--- config.mk ---
export PLATFORM = asap7
export DESIGN_NAME = serial_addsub_st_flat
export DESIGN_NICKNAME = d
export VERILOG_FILES = /design/src/rtl/serial_addsub_st_if.sv /design/src/rtl/serial_addsub_st.sv /design/src/flat_wrapper.sv
export SDC_FILE = /design/constraint.sdc
export NUM_CORES = 1
export LEC_CHECK = 0
export CORE_MARGIN = 2.5
export CORE_UTILIZATION = 45
export CORNER = BC
export CTS_CLUSTER_SIZE = 40
export DETAILED_ROUTE_END_ITERATION = 16
export DONT_BUFFER_PORTS = 1
export PLACE_DENSITY = 0.7
export SYNTH_ARGS = -nofsm -noshare
export SYNTH_HDL_FRONTEND = slang
export SYNTH_SLANG_ARGS = --single-unit
--- constraint.sdc ---
# times in ps, capacitances in fF
create_clock -name clk -period 430 [get_ports clk]
set_input_delay 129 -clock clk [delete_from_list [all_inputs] [get_ports clk]]
set_output_delay 129 -clock clk [all_outputs]
set_load 0.5 [all_outputs]
--- src/rtl/serial_addsub_st_if.sv ---
// Handshake/operand bundle for serial_addsub_st.
// The sub signal exists only when SERIAL_SUB_EN is defined.
interface serial_addsub_st_if #(
    parameter int WIDTH = 8
);
    logic             start;
    logic [WIDTH-1:0] a;
    logic [WIDTH-1:0] b;
`ifdef SERIAL_SUB_EN
    logic             sub;
`endif
    logic             busy;
    logic             done;
    logic [WIDTH-1:0] result;
    logic             cout;

    modport master (
        output start, a, b,
`ifdef SERIAL_SUB_EN
        output sub,
`endif
        input  busy, done, result, cout
    );

    modport slave (
        input  start, a, b,
`ifdef SERIAL_SUB_EN
        input  sub,
`endif
        output busy, done, result, cout
    );
endinterface

--- src/rtl/serial_addsub_st.sv ---
// Bit-serial LSB-first adder: one full-adder cell plus carry flop, WIDTH cycles per op.
// Define SERIAL_SUB_EN to add the sub input (a - b via inverted B and carry-in of 1).
module serial_addsub_st #(
    parameter int WIDTH = 8
) (
    input  logic               clk,
    input  logic               rst,
    serial_addsub_st_if.slave  bus
);
    localparam int CW = (WIDTH > 1) ? $clog2(WIDTH) : 1;

    typedef enum logic [1:0] {S_IDLE, S_RUN, S_DONE} state_t;

    state_t           r_state;
    logic [WIDTH-1:0] r_a;
    logic [WIDTH-1:0] r_b;
    logic [WIDTH-1:0] r_acc;
    logic             r_carry;
    logic [CW-1:0]    r_cnt;
    logic             r_busy;
    logic             r_done;
    logic [WIDTH-1:0] r_result;
    logic             r_cout;

    logic             w_sub;
    logic             w_s;
    logic             w_cy;
    logic [WIDTH-1:0] w_acc_nxt;

`ifdef SERIAL_SUB_EN
    assign w_sub = bus.sub;
`else
    assign w_sub = 1'b0;
`endif

    assign w_s       = r_a[0] ^ r_b[0] ^ r_carry;
    assign w_cy      = (r_a[0] & r_b[0]) | (r_a[0] & r_carry) | (r_b[0] & r_carry);
    // Sum bits enter at the MSB so bit 0 lands at the LSB after WIDTH shifts
    assign w_acc_nxt = {w_s, r_acc[WIDTH-1:1]};

    always_ff @(posedge clk) begin
        if (rst) begin
            r_state  <= S_IDLE;
            r_a      <= '0;
            r_b      <= '0;
            r_acc    <= '0;
            r_carry  <= 1'b0;
            r_cnt    <= '0;
            r_busy   <= 1'b0;
            r_done   <= 1'b0;
            r_result <= '0;
            r_cout   <= 1'b0;
        end else begin
            case (r_state)
                S_IDLE: begin
                    if (bus.start) begin
                        r_a     <= bus.a;
                        r_b     <= w_sub ? ~bus.b : bus.b;
                        r_carry <= w_sub;
                        r_cnt   <= '0;
                        r_busy  <= 1'b1;
                        r_state <= S_RUN;
                    end
                end
                S_RUN: begin
                    r_carry <= w_cy;
                    r_a     <= r_a >> 1;
                    r_b     <= r_b >> 1;
                    r_acc   <= w_acc_nxt;
                    r_cnt   <= r_cnt + CW'(1);
                    if (r_cnt == CW'(WIDTH - 1)) begin
                        r_result <= w_acc_nxt;
                        r_cout   <= w_cy;
                        r_busy   <= 1'b0;
                        r_done   <= 1'b1;
                        r_state  <= S_DONE;
                    end
                end
                S_DONE: begin
                    r_done  <= 1'b0;
                    r_state <= S_IDLE;
                end
                default: begin
                    r_state <= S_IDLE;
                end
            endcase
        end
    end

    assign bus.busy   = r_busy;
    assign bus.done   = r_done;
    assign bus.result = r_result;
    assign bus.cout   = r_cout;
endmodule

--- src/flat_wrapper.sv ---
// flat-port wrapper written by rule: the top's interface ports become plain ports
module serial_addsub_st_flat 
#(
    parameter int WIDTH = 8
)
  (clk, rst, bus_start, bus_a, bus_b, bus_busy, bus_done, bus_result, bus_cout);
  serial_addsub_st_if #(.WIDTH(WIDTH)) bus_i ();
  input  logic clk;
  input  logic rst;
  input wire logic [$bits(bus_i.start)-1:0] bus_start;
  input wire logic [$bits(bus_i.a)-1:0] bus_a;
  input wire logic [$bits(bus_i.b)-1:0] bus_b;
  output wire logic [$bits(bus_i.busy)-1:0] bus_busy;
  output wire logic [$bits(bus_i.done)-1:0] bus_done;
  output wire logic [$bits(bus_i.result)-1:0] bus_result;
  output wire logic [$bits(bus_i.cout)-1:0] bus_cout;
  assign bus_i.start = bus_start;
  assign bus_i.a = bus_a;
  assign bus_i.b = bus_b;
  assign bus_busy = bus_i.busy;
  assign bus_done = bus_i.done;
  assign bus_result = bus_i.result;
  assign bus_cout = bus_i.cout;
  serial_addsub_st #(.WIDTH(WIDTH)) u_core (.clk(clk), .rst(rst), .bus(bus_i));
endmodule
--- asap7_excerpts/config.mk ---
# From asap7/config.mk (excerpt)
# The design's config.mk overrides what is set with ?=.
export DONT_USE_CELLS          = *x1p*_ASAP7* *xp*_ASAP7*
export DONT_USE_CELLS          += SDF* ICG*
export MIN_ROUTING_LAYER       ?= M2
export MIN_CLK_ROUTING_LAYER   ?= M4
export MAX_ROUTING_LAYER       ?= M7
--- asap7_excerpts/tech.lef ---
# From asap7/lef/asap7_tech_1x_201209.lef (excerpt)
LAYER M1
  TYPE ROUTING ;
  DIRECTION VERTICAL ;
  PITCH 0.036 ;
  WIDTH 0.018 ;
END M1
LAYER M2
  TYPE ROUTING ;
  DIRECTION HORIZONTAL ;
  WIDTH 0.018 ;
  PITCH 0.045 0.036 ;
END M2
LAYER M3
  TYPE ROUTING ;
  DIRECTION VERTICAL ;
  PITCH 0.036 ;
  WIDTH 0.018 ;
END M3
LAYER M4
  TYPE ROUTING ;
  DIRECTION HORIZONTAL ;
  PITCH 0.048 ;
  WIDTH 0.024 ;
END M4
LAYER M5
  TYPE ROUTING ;
  DIRECTION VERTICAL ;
  PITCH 0.048 ;
  WIDTH 0.024 ;
END M5
LAYER M6
  TYPE ROUTING ;
  DIRECTION HORIZONTAL ;
  PITCH 0.064 ;
  WIDTH 0.032 ;
END M6
LAYER M7
  TYPE ROUTING ;
  DIRECTION VERTICAL ;
  PITCH 0.064 ;
  WIDTH 0.032 ;
  TYPE ROUTING ;
  DIRECTION VERTICAL ;
END M7
# From asap7/lef/asap7sc7p5t_28_R_1x_220121a.lef (excerpt)
SITE asap7sc7p5t
  CLASS CORE ;
  SIZE 0.054 BY 0.270 ;
END asap7sc7p5t
--- asap7_excerpts/setRC.tcl ---
# From asap7/setRC.tcl (excerpt)
# Resistance in kohm and capacitance in fF, per um of wire. Final timing uses extracted values instead.
set_layer_rc -layer M2 -resistance 4.62311E-02 -capacitance 1.84542E-01
set_layer_rc -layer M3 -resistance 3.63251E-02 -capacitance 1.53955E-01
set_layer_rc -layer M4 -resistance 2.03083E-02 -capacitance 1.89434E-01
set_layer_rc -layer M5 -resistance 1.93005E-02 -capacitance 1.71593E-01
set_layer_rc -layer M6 -resistance 1.18619E-02 -capacitance 1.76146E-01
set_layer_rc -layer M7 -resistance 1.25311E-02 -capacitance 1.47030E-01
set_wire_rc -signal -resistance 3.23151E-02 -capacitance 1.73323E-01
set_wire_rc -clock -resistance 5.13971E-02 -capacitance 1.44549E-01
--- asap7_excerpts/cells.lib ---
/* An excerpt, not the whole library; the values are those that the flow read. It holds, for a
   selection of cell families, the type with the most total area after synthesis. It also covers
   part of the worst setup path after layout. Some of that path's arcs have their delay table, with
   only the index points near the path's slews and loads. The other tables are samples, cut to their
   first index points. All files have the units and conditions of the first. Other cells, attributes
   and tables are omitted. */
/* asap7/lib/NLDM/asap7sc7p5t_AO_RVT_FF_nldm_211120.lib.gz */
library (asap7sc7p5t_AO_RVT_FF_nldm_211120) {
  delay_model : table_lookup;
  capacitive_load_unit (1,ff);
  leakage_power_unit : "1pW";
  time_unit : "1ps";
  voltage_unit : "1V";
  nom_temperature : 0;
  nom_voltage : 0.77;
  operating_conditions (PVT_0P77V_0C) {
    process : 1;
    temperature : 0;
    voltage : 0.77;
  }
  cell (AOI221x1_ASAP7_75t_R) {
    area : 0.20412;
    leakage_power () {
      value : 61.2019;
    }
    pin (Y) {
      direction : output;
      function : "(!A1 * !B1 * !C) + (!A1 * !B2 * !C) + (!A2 * !B1 * !C) + (!A2 * !B2 * !C)";
      max_capacitance : 46.08;
    }
    pin (A1) {
      direction : input;
      capacitance : 0.975663;
    }
    pin (A2) {
      direction : input;
      capacitance : 0.929709;
    }
    pin (B1) {
      direction : input;
      capacitance : 0.978058;
    }
    pin (B2) {
      direction : input;
      capacitance : 0.937198;
    }
    pin (C) {
      direction : input;
      capacitance : 0.953341;
    }
  }
}
/* asap7/lib/NLDM/asap7sc7p5t_INVBUF_RVT_FF_nldm_220122.lib.gz */
library (asap7sc7p5t_INVBUF_RVT_FF_nldm_211120) {
  lu_table_template (delay_template_7x7_x1) {
    variable_1 : input_net_transition;
    variable_2 : total_output_net_capacitance;
  }
  cell (INVx1_ASAP7_75t_R) {
    area : 0.04374;
    pin (Y) {
      direction : output;
      function : "!A";
      max_capacitance : 46.08;
      timing () {
        related_pin : "A";
        timing_sense : negative_unate;
        timing_type : combinational;
        cell_rise (delay_template_7x7_x1) {
          index_1 ("20, 40, 80");
          index_2 ("0.72, 1.44");
          values ( \
            "8.68634, 11.5546", \
            "11.5826, 15.3862", \
            "15.5679, 20.7902" \
          );
        }
      }
    }
    pin (A) {
      direction : input;
      capacitance : 0.683716;
    }
  }
}
/* asap7/lib/NLDM/asap7sc7p5t_OA_RVT_FF_nldm_211120.lib.gz */
library (asap7sc7p5t_OA_RVT_FF_nldm_211120) {
  cell (OA21x2_ASAP7_75t_R) {
    area : 0.10206;
    leakage_power () {
      value : 118.393;
    }
    pin (Y) {
      direction : output;
      function : "(A1 * B) + (A2 * B)";
      max_capacitance : 92.16;
    }
    pin (A1) {
      direction : input;
      capacitance : 0.618357;
    }
    pin (A2) {
      direction : input;
      capacitance : 0.64849;
    }
    pin (B) {
      direction : input;
      capacitance : 0.636321;
    }
  }
}
/* asap7/lib/NLDM/asap7sc7p5t_SEQ_RVT_FF_nldm_220123.lib */
library (asap7sc7p5t_SEQ_RVT_FF_nldm_220123) {
  lu_table_template (delay_template_7x7) {
    variable_1 : input_net_transition;
    variable_2 : total_output_net_capacitance;
  }
  power_lut_template (passive_power_template_7x1) {
    variable_1 : input_transition_time;
  }
  cell (DFFHQNx1_ASAP7_75t_R) {
    area : 0.2916;
    leakage_power () {
      value : 150.698;
    }
    pin (QN) {
      direction : output;
      function : "IQN";
      max_capacitance : 46.08;
      timing () {
        related_pin : "CLK";
        timing_sense : non_unate;
        timing_type : rising_edge;
        cell_fall (delay_template_7x7) {
          index_1 ("20, 40");
          index_2 ("1.44, 2.88, 5.76");
          values ( \
            "40.0331, 45.8049, 54.6668", \
            "43.9543, 49.7248, 58.5865" \
          );
        }
      }
    }
    pin (CLK) {
      direction : input;
      capacitance : 0.52201;
      internal_power () {
        when : "(!D * !QN)";
        fall_power (passive_power_template_7x1) {
          index_1 ("5, 10");
          values ( \
            "0.729938, 0.724046" \
          );
        }
      }
    }
    pin (D) {
      direction : input;
      capacitance : 0.62135;
    }
    ff (IQN,IQNN) {
      clocked_on : "CLK";
      next_state : "!D";
    }
  }
}
After elaboration in Yosys (flattened, before gate mapping)
Index checks and enable logic that the tools add are counted.
{ "totals": {"regBits": 41, "latchBits": 0, "ramBits": 0, "rom_bits": 0, "inputBits": 19, "elab_cells": 47, "mem_count": 0} }
{ "op_classes": {"add_sub_neg": 1, "n_mul": 0, "n_div": 0, "magnitude_cmp": 0, "eq_ne": 5, "n_shift": 0, "n_mux": 16, "bitwise": 7, "n_reduce_logical": 8} }
{ "ops": {"columns": ["cell", "n"], "rows": [
  ["8-bit one-hot mux with 2 select lines", 2],
  ["8-bit two-way mux", 2],
  ["2-bit AND reduction", 4],
  ["1-bit one-hot mux with 2 select lines", 3],
  ["3-bit one-hot mux with 2 select lines", 1],
  ["1-bit two-way mux", 4],
  ["2-bit two-way mux", 2],
  ["2-bit one-hot mux with 2 select lines", 1],
  ["2-bit nonzero test", 2],
  ["3-bit by 1-bit adder with 3-bit output (second input constant)", 1],
  ["1-bit bitwise AND", 3],
  ["3-bit == test (second input constant)", 1],
  ["3-bit two-way mux", 1],
  ["3-bit AND reduction", 1],
  ["2-bit by 1-bit == test with 1-bit output (second input constant)", 1],
  ["2-bit == test (second input constant)", 1],
  ["2-bit logical NOT", 1],
  ["2-bit by 1-bit != test with 1-bit output (second input constant)", 1],
  ["2-bit != test (second input constant)", 1],
  ["1-bit bitwise OR", 2],
  ["1-bit XOR", 2]
]} }

Logic depth before layout (Yosys ltp)
{ "logic_depth": {"ltp_word": 4, "mapped_depth": 6, "mapped_depth_nobuf": 4} }

Worst setup path before layout
No wires, ideal clock.
{ "synth_path": {"path_type": "input port to flip-flop", "from": "input rst", "to": "register u_core.r_cout, in the netlist u_core.bus.cout", "setup_ps": 10.1, "t_arrival_ps": 220.3, "t_required_ps": 419.9, "path_slack_ps": 199.6, "path_stages": 4, "cell_sequence": "BUFx2 > INVx1 > BUFx2 > OA211x2"} }
{ "synth_lines": {"columns": ["element", "line_no", "text"], "rows": [
  ["from (decl)", "flat_wrapper.sv:9", "input logic rst;"],
  ["to (signal assigned)", "serial_addsub_st.sv:73", "r_cout <= w_cy;"],
  ["to (decl)", "serial_addsub_st.sv:23", "logic r_cout;"]
]} }
No word-level cell between the ends.

Final worst setup path
{ "layout_path": {"from": "register u_core.r_busy, in the netlist u_core.bus.busy", "to": "output bus_busy"} }
{ "layout_lines": {"columns": ["element", "line_no", "text"], "rows": [
  ["from (decl)", "serial_addsub_st.sv:20", "logic r_busy;"],
  ["from (signal assigned)", "serial_addsub_st.sv:49", "r_busy <= 1'b0;"],
  ["from (signal assigned)", "serial_addsub_st.sv:61", "r_busy <= 1'b1;"],
  ["from (signal assigned)", "serial_addsub_st.sv:74", "r_busy <= 1'b0;"],
  ["to (decl)", "flat_wrapper.sv:13", "output wire logic [$bits(bus_i.busy)-1:0] bus_busy;"]
]} }
No word-level cell between the ends.

Cells and area after synthesis, for the excerpt's cell types
{ "synth_cell_usage": {"columns": ["cell", "n", "area_um2"], "rows": [
  ["DFFHQNx1", 40, 11.664],
  ["AOI221x1", 14, 2.858],
  ["OA21x2", 19, 1.939],
  ["INVx1", 26, 1.137],
  ["other types (23)", 85, 8.588],
  ["all cells", 184, 26.186]
]} }

Slew, load and delay along the final worst setup path
Extracted parasitics: loads include the wires, and delays are computed at the effective capacitance, not at the whole load.
{ "layout_path_start": {"path_type": "flip-flop to output port", "launch_clk_at_ps": 38.9} }
{ "layout_arcs": {"columns": ["cell", "pins", "edges", "input_wire_delay_ps", "input_slew_ps", "output_load_fF", "cell_delay_ps", "out_arrival_ps"], "rows": [
  ["DFFHQNx1", "CLK -> QN", "rise -> fall", 0.0, 27.9, 2.42, 45.4, 84.3],
  ["INVx1", "A -> Y", "fall -> rise", 0.2, 22.9, 0.89, 9.8, 94.2]
]} }
{ "layout_capture": {"t_arrival_ps": 94.4, "t_required_ps": 301.0, "path_slack_ps": 206.6} }

==> metrics.txt <==
worst path buffer plus inverter count 1; min-delay src u_core.r_b[2]; flops & latches, synth 40; Critical Path Start Type flop; status finished clean; largest net degree at the start of global routing 38; Synth Net Count approximately 200; P&R area growth vs syn 5.90%; Critical Path, Cell by Cell INVx1; RSZ-0062 raised after global routing no; commonest register cell after synthesis DFFHQNx1; distinct cell type count after synthesis 27; Worst path max stage delay 45 ps; Bufs on Longest Clock Path 2; FF-to-FF End u_core.r_cnt[2]; grt total ovfl 0; placed cell count 226; buffers added on ports 0; area of the mapped netlist ~26 µm²; Slew @ Worst Pin 133 ps; fin nets slightly below 200; CTS Buf Count 5; max-cap violations 0; Pins Over Slew Limit 0; hpwl dp 337 µm; Tot Pwr 0.300 mW; R2R depth 4; fraction of registers with async set or reset after synthesis 0; post-route ant nets 0; crit-path max FO 2; post-route insts no fill 234; vias per inst between 6 and 7; Post-synth top cells DFFHQNx1 (40), INVx1 (26), NAND2x1 (22), OA21x2 (19), OA211x2 (16); synthesized instance count 184; clock tree root buffer cell BUFx2; drt total wl 458 µm; Syn. warnings 1; # hold bufs at CTS 0; r2r setup slk 219 ps; share of layout cells above drive strength 1 0.294; HP Class flop to flop; Lkg Pwr 15.3 nW; Final min period between 200 and 250 ps; I/O Pins 30; sequential element share of the synthesized area 0.445; Peak supply drop 2.48 mV; Synth top area share 0.445; area leader, netlist DFFHQNx1; reg2reg start u_core.r_state[1]; cell family with most CP delay flip-flops; Via Count 1560; Detailed Routing Iterations Pass 1 3; later-pin clock latency in the skew report 40 ps; FMAX 4480 MHz; Worst Path Required 301 ps; H-tree Lvls 2; Fillers 276; Max Clock Skew 3.40 ps; GP Congestion 0.510; WL/cell 1.96 µm; Pwr Density 10800 nW/µm²; global-route wire length before repair a little over 700 µm; Iteration-0 DRC Markers 36; Worst slew margin 0.586; Hold Path Stages 1; Final Hold Vio Count 0; Reg clk slew, reported paths roughly 28 ps; Final setup viols 0; ant diodes 0; final period utilization 0.520; CP Class flop to output pin; Final Cell Area 27.7 µm²; mean post-synth cell area between 0.1 and 0.15 µm²; GRT Total Usage 0.0347; postcts setup bufs 0; CP max stage cell DFFHQNx1; Final TNS setup 0 ps; type of element capturing the critical path output pin; die width 12.6 µm; Hold Path Sink u_core.r_b[2]; CTS tree built; post-CTS sizing 0; DR DRC count 0; top post-synthesis cells by area DFFHQNx1 (45%), AOI221x1 (11%), OA21x2 (7.4%); clock sink total 40; Critical Path AT 94 ps; starting density of the core 0.475; Core ar. about 55 µm²; vias in the first global route roughly 1.5k; Post-DP Area approximately 27 µm²; Die Y 12.6 µm; standard-cell rows 27; Die Area 159 µm²; top-count cell post-synth DFFHQNx1
how the worst max path moves through the flow:
stage | from | endpoint | slack, ps | cells after the start
floorplan | rst | u_core.bus.cout | 200 | 4
global placement | bus_start | u_core.r_cnt[2] | 192 | 4
detailed placement | bus_start | u_core.r_cnt[2] | 190 | 4
CTS | u_core.bus.busy | bus_busy | 205 | 1
global route | u_core.bus.result[6] | bus_result[6] | 201 | 1
finish | u_core.bus.busy | bus_busy | 207 | 1
per-stage QoR:
step                hold slack, ps  setup slack, ps  utilization
floorplan                     38.3              200            -
global placement              40.0              192        0.483
detailed placement            41.1              190        0.483
CTS                           42.9              205        0.503
global route                  43.9              201        0.503
finish                        42.7              207        0.503
per-layer routing:
metal | routed length, µm | vias to the layer above | GRT usage
M1 | - | 627 | -
M2 | 171 | 838 | 0.0673
M3 | 208 | 69 | 0.0621
M4 | 39 | 26 | 0.0199
M5 | 39 | 0 | 0.0220
M6 | 0 | 0 | 0
M7 | 0 | - | 0
flip-flops by register name, summed over array words and instances (netlist names), 2 cells and up:
signal / count
u_core.r_acc: 7
u_core.r_cnt: 3
u_core.r_state: 2
u_core.bus.result: 8
u_core.r_a: 8
u_core.r_b: 8
cell usage in the layout (no fill, tap or decap), types with 2 or more instances in the layout:
cell / Yosys / layout
DFFHQNx1: 40 / 40
AO32x1: 3 / 3
BUFx2: 6 / 5
AO22x1: 2 / 2
OA21x2: 19 / 19
AO21x1: 8 / 8
OR3x1: 4 / 4
AND2x2: 4 / 4
NOR2x1: 2 / 2
INVx1: 26 / 26
AOI221x1: 14 / 14
NAND2x1: 22 / 22
OA211x2: 16 / 16
final cells by class:
cell class	instances	area (µm²)	area share
well taps	54	1.57	0.0568
clock buffers	7	1.04	0.0373
flip-flops and latches	40	11.7	0.421
inverters	28	1.28	0.0463
clock inverters	1	0.0729	0.00263
multi-input cells	104	12.1	0.436
power breakdown:
part	total (mW)	internal [mW]	switching, mW
Clock	0.113	0.0638	0.0492
Combinational	0.0330	0.0153	0.0177
Sequential	0.154	0.149	0.00544
logic make-up (layout without fill, tap and decap cells):
logic type	Yosys count	count (layout)	share of synthesized area
compound gates	65	65	0.321
flops	40	40	0.445
simple gates	38	38	0.133
fa+ha+maj	1	1	0.00780
buf+inv	40	36	0.0924
Note: power is estimated with default switching activity, not from simulation.
